**src/rtl/fetch_pkg.sv**
```systemverilog
// Shared types and constants for the instruction fetch sequencer.
// Covers the FSM state encoding, PC defaults and the redirect priority rule.
package fetch_pkg;

  typedef enum logic [1:0] {IDLE, REQ, KILL, FULL} fetch_state_t;

  localparam logic [31:0] PC_STEP_DEFAULT  = 32'd4;
  localparam logic [31:0] RESET_PC_DEFAULT = 32'h0000_0000;

  // The branch is the older instruction, so it beats a jump decoded in the same cycle.
  // Fetch addresses are word aligned, so the low two bits are dropped.
  function automatic logic [31:0] redirect_target(input logic        branch_taken,
                                                  input logic [31:0] branch_target,
                                                  input logic [31:0] jump_target);
    logic [31:0] t;
    t = branch_taken ? branch_target : jump_target;
    return {t[31:2], 2'b00};
  endfunction

endpackage

```
**src/rtl/fetch_if.sv**
```systemverilog
// Instruction memory request/ack bus used between the fetch sequencer and imem.
interface fetch_if;
  logic        imem_req;
  logic [31:0] imem_addr;
  logic        imem_ack;
  logic [31:0] imem_rdata;

  modport master (output imem_req, imem_addr, input  imem_ack, imem_rdata);
  modport slave  (input  imem_req, imem_addr, output imem_ack, imem_rdata);
endinterface

```
**src/rtl/fetch_pc_reg.sv**
```systemverilog
// Program counter register: redirect target select, alignment masking and sequential increment.
module fetch_pc_reg
  import fetch_pkg::*;
#(
  parameter logic [31:0] RESET_PC = RESET_PC_DEFAULT,
  parameter logic [31:0] PC_STEP  = PC_STEP_DEFAULT
) (
  input  logic        clk,
  input  logic        reset,
  input  logic        branch_taken,
  input  logic [31:0] branch_target,
  input  logic        jump,
  input  logic [31:0] jump_target,
  input  logic        inc_load,
  input  logic [31:0] inc_base,
  output logic        redirect,
  output logic [31:0] target,
  output logic [31:0] inc_next,
  output logic [31:0] pc
);

  assign redirect = branch_taken | jump;
  assign target   = redirect_target(branch_taken, branch_target, jump_target);
  assign inc_next = inc_base + PC_STEP;

  // A redirect always wins over the sequential update from a completed fetch.
  always_ff @(posedge clk) begin
    if (reset) begin
      pc <= RESET_PC;
    end else if (redirect) begin
      pc <= target;
    end else if (inc_load) begin
      pc <= inc_next;
    end
  end

endmodule

```
**src/rtl/fetch_sequencer.sv**
```systemverilog
// Instruction fetch sequencer: one outstanding imem request, redirect kill handling
// and a single-entry IF/ID output register drained by decode under stall.
//
//  state | meaning
//  IDLE  | out of reset, no request yet
//  REQ   | request live at imem_addr, waiting for ack
//  KILL  | request live but redirected; its data will be dropped
//  FULL  | IF/ID register holds an instruction, no request
module fetch_sequencer
  import fetch_pkg::*;
#(
  parameter logic [31:0] RESET_PC = RESET_PC_DEFAULT,
  parameter logic [31:0] PC_STEP  = PC_STEP_DEFAULT
) (
  input  logic          clk,
  input  logic          reset,
  input  logic          branch_taken,
  input  logic [31:0]   branch_target,
  input  logic          jump,
  input  logic [31:0]   jump_target,
  input  logic          stall,
  fetch_if.master       imem,
  output logic          if_valid,
  output logic [31:0]   if_instr,
  output logic [31:0]   if_pc,
  output logic [31:0]   if_pc4
);

  fetch_state_t state;
  logic         req_q;
  logic [31:0]  addr_q;
  logic         redirect;
  logic [31:0]  target;
  logic [31:0]  addr_next;
  logic [31:0]  pc;
  logic         ack;

  assign ack            = imem.imem_ack;
  assign imem.imem_req  = req_q;
  assign imem.imem_addr = addr_q;

  fetch_pc_reg #(.RESET_PC(RESET_PC), .PC_STEP(PC_STEP)) u_pc (
    .clk           (clk),
    .reset         (reset),
    .branch_taken  (branch_taken),
    .branch_target (branch_target),
    .jump          (jump),
    .jump_target   (jump_target),
    .inc_load      ((state == REQ) && ack),
    .inc_base      (addr_q),
    .redirect      (redirect),
    .target        (target),
    .inc_next      (addr_next),
    .pc            (pc)
  );

  always_ff @(posedge clk) begin
    if (reset) begin
      state    <= IDLE;
      req_q    <= 1'b0;
      addr_q   <= '0;
      if_valid <= 1'b0;
      if_instr <= '0;
      if_pc    <= '0;
      if_pc4   <= '0;
    end else begin
      if (redirect) if_valid <= 1'b0;
      case (state)
        IDLE: begin
          state  <= REQ;
          req_q  <= 1'b1;
          addr_q <= pc;
        end
        REQ: begin
          if (ack && !redirect) begin
            if_instr <= imem.imem_rdata;
            if_pc    <= addr_q;
            if_pc4   <= addr_next;
            if_valid <= 1'b1;
            req_q    <= 1'b0;
            state    <= FULL;
          end else if (ack) begin
            addr_q <= target;
          end else if (redirect) begin
            // Address must stay put until the killed request is acknowledged.
            state <= KILL;
          end
        end
        KILL: begin
          if (ack) begin
            addr_q <= redirect ? target : pc;
            state  <= REQ;
          end
        end
        FULL: begin
          if (redirect) begin
            if_valid <= 1'b0;
            addr_q   <= target;
            req_q    <= 1'b1;
            state    <= REQ;
          end else if (!stall) begin
            if_valid <= 1'b0;
            addr_q   <= pc;
            req_q    <= 1'b1;
            state    <= REQ;
          end
        end
        default: begin
          state <= IDLE;
          req_q <= 1'b0;
        end
      endcase
    end
  end

endmodule

```
**src/flat_wrapper.sv**
```systemverilog
// flat-port wrapper written by rule: the top's interface ports become plain ports
module fetch_sequencer_flat import fetch_pkg::*;
#(
  parameter logic [31:0] RESET_PC = RESET_PC_DEFAULT,
  parameter logic [31:0] PC_STEP  = PC_STEP_DEFAULT
)
  (clk, reset, branch_taken, branch_target, jump, jump_target, stall, if_valid, if_instr, if_pc, if_pc4, imem_imem_req, imem_imem_addr, imem_imem_ack, imem_imem_rdata);
  fetch_if imem_i ();
  input  logic clk;
  input  logic reset;
  input  logic branch_taken;
  input  logic [31:0] branch_target;
  input  logic jump;
  input  logic [31:0] jump_target;
  input  logic stall;
  output logic if_valid;
  output logic [31:0] if_instr;
  output logic [31:0] if_pc;
  output logic [31:0] if_pc4;
  output wire logic [$bits(imem_i.imem_req)-1:0] imem_imem_req;
  output wire logic [$bits(imem_i.imem_addr)-1:0] imem_imem_addr;
  input wire logic [$bits(imem_i.imem_ack)-1:0] imem_imem_ack;
  input wire logic [$bits(imem_i.imem_rdata)-1:0] imem_imem_rdata;
  assign imem_imem_req = imem_i.imem_req;
  assign imem_imem_addr = imem_i.imem_addr;
  assign imem_i.imem_ack = imem_imem_ack;
  assign imem_i.imem_rdata = imem_imem_rdata;
  fetch_sequencer #(.RESET_PC(RESET_PC), .PC_STEP(PC_STEP)) u_core (.clk(clk), .reset(reset), .branch_taken(branch_taken), .branch_target(branch_target), .jump(jump), .jump_target(jump_target), .stall(stall), .imem(imem_i), .if_valid(if_valid), .if_instr(if_instr), .if_pc(if_pc), .if_pc4(if_pc4));
endmodule
```
**config.mk**
```make
export PLATFORM = asap7
export DESIGN_NAME = fetch_sequencer_flat
export DESIGN_NICKNAME = d
export VERILOG_FILES = /design/src/rtl/fetch_pkg.sv /design/src/rtl/fetch_if.sv /design/src/rtl/fetch_pc_reg.sv /design/src/rtl/fetch_sequencer.sv /design/src/flat_wrapper.sv
export SDC_FILE = /design/constraint.sdc
export NUM_CORES = 1
export LEC_CHECK = 0
export BUFFER_PORTS_ARGS = -buffer_cell BUFx3_ASAP7_75t_R
export CAP_MARGIN = 20
export CORE_MARGIN = 1.5
export CORE_UTILIZATION = 25
export CORNER = WC
export CTS_BUF_LIST = BUFx2_ASAP7_75t_R
export DETAILED_ROUTE_END_ITERATION = 16
export PLACE_DENSITY = 0.46
export REMOVE_ABC_BUFFERS = 1
export SKIP_LAST_GASP = 1
export SLEW_MARGIN = 20
export SYNTH_ARGS = -nofsm -noshare
export SYNTH_HDL_FRONTEND = slang
export SYNTH_HIERARCHICAL = 1
export SYNTH_MINIMUM_KEEP_SIZE = 0
export SYNTH_SLANG_ARGS = --single-unit
```
**constraint.sdc**
```tcl
# times in ps, capacitances in fF
create_clock -name clk -period 540 [get_ports clk]
set_input_delay 0 -clock clk [delete_from_list [all_inputs] [get_ports clk]]
set_output_delay 0 -clock clk [all_outputs]
set_load 2 [all_outputs]
```
==> summary.md, run 1 <==
| Metric | Value |
|---|---|
| Upper clock frequency limit | 1960 MHz |
| Pwr Density | 3610 mW/mm² |
| Pint | 472 µW |
| Final Hold Fails | 0 |
| Worst path slowest cell | DFFHQNx1 |
| Top cells by area, synth | DFFHQNx1 31%, OA31x2 14%, OA211x2 8.8%, BUFx6f 8.0%, NAND2x1 6.4% |
| P_sw | 229 µW |
| Setup violators final | 0 |
| Share of cells above drive strength 1 | 64.4% |
| Multi-input logic area | 73.7 µm² |
| Arrival time of the worst setup path | 639 ps |
| Die span in y | 27.8 µm |
| Yosys top cell by area | DFFHQNx1 |
| Transition time of the tightest slew-check pin | 233 ps |
| Placed cell area | 158 µm² |
| Longest Clk Path Bufs | 2 |
| Wire length on M4 | 390 µm |
| Crit path buf inv count | 2 |
| Global Route M3 Usage | 13.1% |
| Ys Warns | 34 |
| Ys async rst share | 0% |
| Synthesized cell area | 154 µm² |
| VDD IR max | 0.00101 V |
| Area grow syn2layout | 26.7% |
| Gate Count Post-Synth | 1167 |
| Global routing usage on M4 | 2.77% |
| Clock-pin slew on the worst setup and hold paths | 75 ps |
| Worst-path cell chain | INVx4 -> OR4x1 -> BUFx3 -> NAND2x1 -> OA211x2 |
| DR WL M3 | 2140 µm |
| Cell family with most CP delay | flip-flops |
| Clock network power share | 21.0% |
| Count leader, synth | INVx1 |
| Routability cong. | 0.530 |
| Unrepaired setup endpoints after global routing | false |
| Tmin final | 511 ps |
| Levels on crit path | 5 |
| Status | complete, no violations |
| H-tree depth | 4 |
| Yosys reg bits | 164 |
| Max-cap violation count | 0 |
| Distinct cells, synth | 33 |
| Synth cell count leaders | 172 x INVx1, 164 x DFFHQNx1, 116 x OA211x2 |
| Slack of the critical path | 28.7 ps |
| Worst setup SP type | flip-flop |
| Setup crit end kind | flip-flop |
| HP Class | in2reg |
| Core area | 608 µm² |
| CTS Sinks | 164 |
| Root Buffer | BUFx2 |
| GRT Max-Usage Layer | M2 |
| # DRC | 0 |
| Reg area | 47.9 µm² |
| Antenna Cells | 0 |
| Tot Pwr | 703 µW |
| Design area | 194 µm² |
| Setup WS pre-CTS | 30.9 ps |
| Worst Reg2Reg Path Length in Cells | 5 |
| CP Max Fanout | 36 |
| DRT Pass-1 Iters | 5 |
| Routed Antenna Nets | 0 |
| Die Area | 772 µm² |
| Net Sw Frac | 32.5% |
| Gr ovfl total | 0 |
| M2 track demand over resource | 15.9% |
| Initial Utilization | 25.3% |
| DR vias/cell | 6.62 |
| Sequential share of power | 44.8% |
| TritonCTS clock tree | built |
| Ys flop type | DFFHQNx1 |
| Global Route Usage Sum | 6.83% |
| Flop-to-flop setup slack | 29 ps |
| Layout Cells excl Fill | 1899 |
| Via Count | 12576 |
| Hold Path Depth | 8 |
| Global-route wire length before repair | 6370 µm |
| Site Rows | 91 |
| Slew HR | 27.2% |
| Seq/Total Area, Yosys | 31.1% |
| Dpl hpwl | 2860 µm |
| Number of global-route vias before repair | 11038 |
| Final WL | 4610 µm |
| Skew final | 13.5 ps |
| Lkg Pwr | 2580 nW |
| Synth Area per Inst | 0.132 µm² |
| Port buffer count | 227 |
| Final Max Tran Viols | 0 |
| Filler cell count | 2826 |
| CTS Buf Count | 17 |
| Comb power frac | 34.2% |
| Nets@finish | 1806 |
| Placed cell count | 1400 |
| Clk Latency, worst-skew pair | 154 ps |
| CP max stage delay | 155 ps |
| Area share of the largest cell type after synthesis | 31.1% |
| Worst Setup Path Type | reg2reg |
| Fin crit share | 94.7% |
| Die Wd | 27.8 µm |
| IO Pins | 232 |
| CP required | 668 ps |
| Largest net degree at the start of global routing | 82 |
| Number of DRC markers in iteration 0 | 171 |
| Per-cell routed wire length | 2.43 µm |
| DRT M2 WL | 1960 µm |
[sequential cells by signal, indices dropped and copies added, names as in the netlist]
name / cells
u_core/if_instr: 32
u_core/if_pc: 32
u_core/if_pc4: 32
u_core/if_valid: 1
u_core/imem.imem_addr: 32
u_core/imem.imem_req: 1
u_core/state: 2
u_core/u_pc/pc: 32
[cell families (layout without fill, tap and decap cells)]
kind of cell	count (synthesis)	in the layout	synth area share (%)
AOI/OAI and AO/OA	328	328	29.9
xor gates and xnor gates	30	30	3.13
buffers and inverters	390	939	20.8
DFF	164	164	31.1
other	1	2	0.0285
and+or+nand+nor	254	254	15.0
[metrics by stage]
step | hold WS (ps) | TNS [ps] | utilization (%)
6_report | 30.4 | 0 | 32.0
5_1_grt | 0.0426 | 0 | 32.0
4_1_cts | -119 | 0 | 29.9
3_5_place_dp | 28.7 | 0 | 26.0
3_3_place_gp | 28.1 | 0 | 26.0
2_1_floorplan | -8.68 | -124522 | -
[final timing paths]
| check | from | to |
|---|---|---|
| setup / recovery | u_core/state[1] | u_core/if_pc4[28] |
| hold / removal | imem_imem_rdata[5] | u_core/if_instr[5] |
| setup reg to reg | u_core/state[1] | u_core/if_pc4[28] |
| hold reg to reg | u_core/u_pc/pc[10] | u_core/imem.imem_addr[10] |
[tightest hold or removal path, stage by stage]
cell     delay, ps
BUFx2           19
BUFx2           22
BUFx2           23
BUFx3           21
BUFx2           22
BUFx2           22
BUFx2           22
OA211x2         35
[per-layer routing]
layer,share of wire (%),vias up
M7,0,-
M6,0,0
M5,2.7,0
M4,8.5,124
M3,46,669
M2,42,6889
M1,-,4894
[layout by cell type (no fill, tap or decap), drive strengths merged, types with 2 or more instances in the layout]
cell / Yosys / routed
AO32: 16 / 16
OR3: 6 / 6
INV: 174 / 187
OA21: 39 / 39
AND5: 9 / 9
AND3: 64 / 64
AND4: 14 / 14
AOI21: 2 / 2
TIELO: 1 / 2
BUF: 216 / 751
OR2: 5 / 5
NOR2: 5 / 5
NAND2: 112 / 112
DFFHQN: 164 / 164
AO21: 56 / 56
XNOR2: 6 / 6
OA31: 96 / 96
XOR2: 24 / 24
OA211: 116 / 116
AND2: 38 / 38
[power by group through the flow]
| stage | combinational [mW] | sequential [mW] | clock (mW) |
|---|---|---|---|
| detailed placement | 0.190 | 0.326 | 0 |
| CTS | 0.223 | 0.315 | 0.155 |
| global route | 0.252 | 0.316 | 0.165 |
| global placement | 0.190 | 0.326 | 0 |
| floorplan | 0.134 | 0.327 | 0 |
| finish | 0.240 | 0.315 | 0.148 |
[cell type report]
type	instances	share of cell area [%]
clock buffer	18	0.675
clock inverter	14	0.660
inverter	174	4.01
multi-input combinational	612	37.9
sequential	164	24.6
tap	182	2.73
tie	2	0.0450
timing repair buffer	733	29.4
[repair_timing]
action | in CTS | in global routing
endpoints found under the setup margin | 0 | 4
resized for setup | 0 | 1
hold endpoints to repair | 132 | 90
setup buffers | 0 | 0
hold buffers | 290 | 177
No activity file was read; power rests on OpenSTA's default activity.
==> run 2, diff against run 1 <==
- CORE_MARGIN: 1.5 -> not set
==> run 2 against run 1 <==
Compared with the run above:
- non-clock buffer count grew 15
- register-to-register slack gained 2 ps
- critical path type unchanged
- fmax grew 0.35%
- critical path depth grew 2
- final cell count grew 0.79%
- sequential power is essentially flat
==> summary.md, run 2 (synthesized netlist as in run 1, its figures left out) <==
| Metric | Value |
|---|---|
| Setup crit end kind | flip-flop |
| Routability cong. | 0.532 (+0.36%) |
| CTS Sinks | 164 (unchanged) |
| Worst-path cell chain | INVx1 -> AND5x1 -> AND5x1 -> AND4x1 -> XOR2x2 -> AO32x1 -> BUFx2 |
| Final WL | 4450 µm (-3.5%) |
| Critical R2R Launch | u_core/imem.imem_addr[5] |
| Via Count | 12601 (+0.20%) |
| CP required | 668 ps (about the same) |
| Gr ovfl total | 0 (unchanged) |
| Clock-pin slew on the worst setup and hold paths | 70 ps (-5 ps) |
| Largest net degree at the start of global routing | 78 (-4.9%) |
| Most frequent cells in the layout | 529 x BUFx2, 231 x BUFx3, 167 x INVx1, 163 x DFFHQNx1, 116 x OA211x2 |
| CP Max Fanout | 8 (-78%) |
| Arrival time of the worst setup path | 638 ps (about the same) |
| Nets@finish | 1821 (+0.83%) |
| Die span in y | 26.8 µm (-3.6%) |
| Port buffer count | 227 (unchanged) |
| Antenna Cells | 0 (unchanged) |
| Max-cap violation count | 0 (unchanged) |
| Number of global-route vias before repair | 11164 (+1.1%) |
| Die Wd | 26.8 µm (-3.6%) |
| Global-route wire length before repair | 6190 µm (-2.7%) |
| Lkg Pwr | 2630 nW (+1.9%) |
| Hold worst-path end | u_core/u_pc/pc[25] |
| Site Rows | 91 (unchanged) |
| Die Area | 717 µm² (-7.1%) |
| Commonest non-fill, non-tap cell in the layout | BUFx2 |
| H-tree depth | 4 (unchanged) |
| Status | complete, no violations |
| Upper clock frequency limit | 1960 MHz (+0.35%) |
| Root Buffer | BUFx2 |
| Worst Reg2Reg Path Length in Cells | 7 (+2) |
| Fin crit share | 94.3% (-0.33 points) |
| Area grow syn2layout | 27.3% |
| # DRC | 0 (unchanged) |
| VDD IR max | 0.000993 V (-1.3%) |
| Design area | 195 µm² (+0.52%) |
| HP Class | in2reg |
| CTS Buf Count | 17 (unchanged) |
| IO Pins | 232 (unchanged) |
| DRT Pass-1 Iters | 4 (-1) |
| CTS resizes | 0 (unchanged) |
| Unrepaired setup endpoints after global routing | false |
| Hold Path Depth | 8 (unchanged) |
| Setup violators final | 0 (unchanged) |
| Placed cell area | 158 µm² (+0.46%) |
| Skew final | 13.8 ps (+0.328 ps) |
| TritonCTS clock tree | built |
| Worst hold start | jump_target[25] |
| Worst setup SP type | flip-flop |
| Global Route Usage Sum | 7.16% (+0.33 points) |
| Dpl hpwl | 2720 µm (-4.9%) |
| CP max stage delay | 92 ps (-63 ps) |
| DR vias/cell | 6.58 (-0.59%) |
| Pwr Density | 3610 mW/mm² (-0.13%) |
| Number of DRC markers in iteration 0 | 141 (-18%) |
| Per-cell routed wire length | 2.32 µm (-4.2%) |
| Longest Clk Path Bufs | 2 (unchanged) |
| Tot Pwr | 705 µW (+0.38%) |
| Number of post-CTS setup repair buffers | 0 (unchanged) |
| Final Max Tran Viols | 0 (unchanged) |
| Slew HR | 30.5% (+3.3 points) |
| Worst Setup Path Type | reg2reg |
| Transition time of the tightest slew-check pin | 222 ps (-10.7 ps) |
| Worst path slowest cell | AND5x1 |
| Routed Antenna Nets | 0 (unchanged) |
| Core area | 608 µm² (unchanged) |
| Reg-to-reg endpoint | u_core/u_pc/pc[29] |
| Final Hold Fails | 0 (unchanged) |
| Initial Utilization | 25.3% (unchanged) |
| Placed cell count | 1408 (+0.57%) |
| Filler cell count | 2877 (+1.8%) |
| Most frequent CP cell | AND5x1 |
| Tmin final | 509 ps (-1.80 ps) |
| Clk Latency, worst-skew pair | 152 ps (-2 ps) |
| Share of cells above drive strength 1 | 64.6% (+0.25 points) |
| Layout Cells excl Fill | 1914 (+0.79%) |
| Flop-to-flop setup slack | 31 ps (+2 ps) |
-- run 2: what timing repair did --
item,in CTS,in global routing
hold buffers,293,181
endpoints found under the hold margin,142,65
setup endpoints to repair,0,0
-- run 2: per-layer routing --
| layer | routed length [µm] | GRT usage [%] | vias up |
|---|---|---|---|
| M2 | 1910 | 16.6 | 6976 |
| M7 | 0 | 0 | - |
| M4 | 319 | 2.89 | 136 |
| M6 | 0 | 0 | 0 |
| M5 | 114 | 1.57 | 0 |
| M1 | - | - | 4924 |
| M3 | 2110 | 13.9 | 565 |
-- run 2: worst max path at each step --
stage,start,to,slack (ps),depth (start not counted)
floorplan,u_core/state[0],u_core/if_instr[0],-967,2
global placement,u_core/imem.imem_addr[5],u_core/if_pc4[29],68,6
detailed placement,branch_taken,u_core/imem.imem_addr[21],67,8
CTS,u_core/imem.imem_addr[5],u_core/u_pc/pc[29],33,7
global route,u_core/imem.imem_addr[5],u_core/u_pc/pc[29],10,7
finish,u_core/imem.imem_addr[5],u_core/u_pc/pc[29],31,7
-- run 2: area by class of cell --
class,instances,area [µm²],share of cell area (%)
tie cells,2,0.0875,0.0448
well taps,182,5.31,2.72
multi-input cells,612,73.7,37.7
flip-flops and latches,164,47.9,24.5
repair buffers,748,58.3,29.9
clock buffers,19,1.39,0.709
inverters,174,7.79,3.98
clock inverters,13,1.04,0.530
-- run 2: worst max-delay path, delay by kind of cell (launching register included) --
family                 cells  cell delay [ps]
AND/OR/NAND/NOR            3              240
flip-flops                 1               88
buffers and inverters      2               82
XOR/XNOR                   1               40
AO/OA/AOI/OAI              1               35
-- run 2: where the power goes --
group	total, mW	internal [mW]	switching [mW]
clock network	0.148	0.0377	0.110
registers	0.315	0.306	0.00813
logic	0.243	0.131	0.109
-- run 2: through the flow --
| step | util, % | setup TNS, ps | hold WS [ps] | worst slack [ps] |
|---|---|---|---|---|
| finish | 32.2 | 0 | 33.4 | 30.5 |
| global route | 32.2 | 0 | 0.629 | 10.4 |
| CTS | 30.0 | 0 | -95.1 | 33.3 |
| detailed placement | 26.1 | 0 | 26.9 | 67.0 |
| global placement | 26.1 | 0 | 26.2 | 68.2 |
| floorplan | - | -124522 | -8.68 | -967 |
==> run 3, diff against run 2 <==
- CORE_UTILIZATION: 25 -> 35
- PLACE_DENSITY: 0.46 -> 0.58
==> run 3 against run 2 <==
Compared with the run above:
- hold slack got worse by 2.7 ps
- clock skew up 2.4 ps
- utilization grew 12 points
- first-iteration DRC count grew 60%
- sequential share of layout area grew 0.26 points
- critical path type unchanged
==> summary.md, run 3 (synthesized netlist as in run 1, its figures left out) <==
| Metric | Value |
|---|---|
| Status | complete, no violations |
| Worst-path cell chain | INVx3 -> BUFx6f -> AND2x2 -> OA21x2 -> BUFx2 -> OA31x2 -> BUFx2 |
| Setup crit end kind | flip-flop |
| Port buffer count | 227 (unchanged) |
| Largest net degree at the start of global routing | 77 (-1.3%) |
| Slack of the critical path | 25.6 ps (-4.89 ps) |
| CP Max Fanout | 33 (+25) |
| Die span in y | 22.9 µm (-14%) |
| Clk Latency, worst-skew pair | 152 ps (about the same) |
| Longest Clk Path Bufs | 2 (unchanged) |
| Worst path slowest cell | AND2x2 |
| Area grow syn2layout | 25.9% |
| P_sw | 225 µW (-0.96%) |
| Unrepaired setup endpoints after global routing | false |
| Commonest non-fill, non-tap cell in the layout | BUFx2 |
| Routed Antenna Nets | 0 (unchanged) |
| DRT Pass-1 Iters | 4 (unchanged) |
| Setup TNS | 0 ps (unchanged) |
| Clock network power share | 20.8% (-0.2 points) |
| Worst Setup Path Type | reg2reg |
| CP max stage delay | 130 ps (+38 ps) |
| Per-cell routed wire length | 2.23 µm (-4.0%) |
| Clock-pin slew on the worst setup and hold paths | 77 ps (+6 ps) |
| Global-route wire length before repair | 5890 µm (-4.9%) |
| CTS resizes | 0 (unchanged) |
| Transition time of the tightest slew-check pin | 220 ps (-1.85 ps) |
| Antenna Cells | 0 (unchanged) |
| Root Buffer | BUFx2 |
| Sequential share of power | 44.9% (+0.3 points) |
| Die Wd | 22.9 µm (-14%) |
| Site Rows | 77 (-15%) |
| Pint | 473 µW (-0.48%) |
| Routability cong. | 0.535 (+0.60%) |
| Most frequent CP cell | BUFx2 |
| Number of DRC markers in iteration 0 | 226 (+60%) |
| Upper clock frequency limit | 1940 MHz (-0.95%) |
| Critical R2R Launch | u_core/state[0] |
| Comb power frac | 34.3% (about the same) |
| Slew HR | 31.1% (+0.58 points) |
| Net Sw Frac | 32.2% (-0.10 points) |
| Gr ovfl total | 0 (unchanged) |
| # DRC | 0 (unchanged) |
| Final WL | 4170 µm (-6.4%) |
| Dpl hpwl | 2470 µm (-9.4%) |
| Worst hold start | jump_target[8] |
| Number of global-route vias before repair | 11082 (-0.73%) |
| Tmin final | 514 ps (+4.89 ps) |
| Nets@finish | 1802 (-1.0%) |
| Core area | 434 µm² (-29%) |
| H-tree depth | 4 (unchanged) |
| Setup WS pre-CTS | 52.5 ps (-14.6 ps) |
| Die Area | 526 µm² (-27%) |
| Lkg Pwr | 2590 nW (-1.6%) |
| Setup violators final | 0 (unchanged) |
| Fin crit share | 95.3% (+0.90 points) |
| Share of cells above drive strength 1 | 64.2% (-0.39 points) |
| Tot Pwr | 701 µW (-0.64%) |
| Max-cap violation count | 0 (unchanged) |
| DR vias/cell | 6.67 (+1.3%) |
| HP Class | in2reg |
| Initial Utilization | 35.3% (+10 points) |
| Design area | 193 µm² (-1.1%) |
| CTS Buf Count | 17 (unchanged) |
| Worst setup SP type | flip-flop |
| IO Pins | 232 (unchanged) |
| Pwr Density | 3630 mW/mm² (+0.45%) |
| Skew final | 16.2 ps (+2.43 ps) |
| TritonCTS clock tree | built |
| CP required | 666 ps (-2 ps) |
| Arrival time of the worst setup path | 640 ps (+2 ps) |
| Placed cell area | 158 µm² (-0.46%) |
| Final Hold Fails | 0 (unchanged) |
| Global Route Usage Sum | 8.96% (+1.8 points) |
| Via Count | 12456 (-1.2%) |
| Final Max Tran Viols | 0 (unchanged) |
| VDD IR max | 0.00134 V (+35%) |
| Crit path launch | u_core/state[0] |
| Most frequent cells in the layout | 510 x BUFx2, 229 x BUFx3, 167 x INVx1, 163 x DFFHQNx1, 116 x OA211x2 |
| CTS Sinks | 164 (unchanged) |
==> run 3: final timing paths <==
check	slack, ps	to	depth (start not counted)
min reg2reg	114	u_core/imem.imem_addr[2]	3
max	26	u_core/imem.imem_addr[23]	7
max reg2reg	26	u_core/imem.imem_addr[23]	7
min	31	u_core/imem.imem_addr[8]	8
==> run 3: timing repair <==
action / 4_1_cts / 5_1_grt
setup buffers: 0 / 0
hold buffers: 285 / 170
hold endpoints to repair: 135 / 53
==> run 3: per-stage QoR <==
step | cells | utilization, % | hold WS (ps)
finish | 1867 | 44.5 | 30.7
global route | 1867 | 44.5 | 0.511
CTS | 1697 | 41.7 | -82.8
detailed placement | 1380 | 36.3 | 26.1
global placement | 1380 | 36.3 | 25.9
floorplan | 952 | - | -8.68
==> run 3: layout make-up <==
class,count,area [µm²]
clock buffer,18,1.31
clock inverter,14,1.11
fill,2188,241
inverter,174,7.79
multi-input combinational,612,73.7
sequential,164,47.8
tap,154,4.49
tie,2,0.0875
timing repair buffer,729,57.1
==> run 3: critical path, delay by kind of cell (launching register included) <==
family | cells | cell delay [ps]
AOI/OAI and AO/OA | 2 | 104
buffers and inverters | 4 | 131
DFF | 1 | 121
and+or+nand+nor | 1 | 130
==> run 3: metal layers <==
metal	part of all wire [%]	GRT usage (%)	wire, µm	vias to the layer above
M1	-	-	-	4886
M2	41	20.6	1690	6780
M3	49	17.7	2040	662
M4	7.9	3.08	328	128
M5	2.4	2.16	99	0
M6	0	0	0	0
M7	0	0	0	-
==> run 3: power by group through the flow <==
stage	sequential (mW)	clock, mW	combinational, mW
finish	0.314	0.146	0.240
global route	0.316	0.161	0.251
CTS	0.314	0.152	0.223
detailed placement	0.326	0	0.189
global placement	0.326	0	0.188
floorplan	0.327	0	0.134
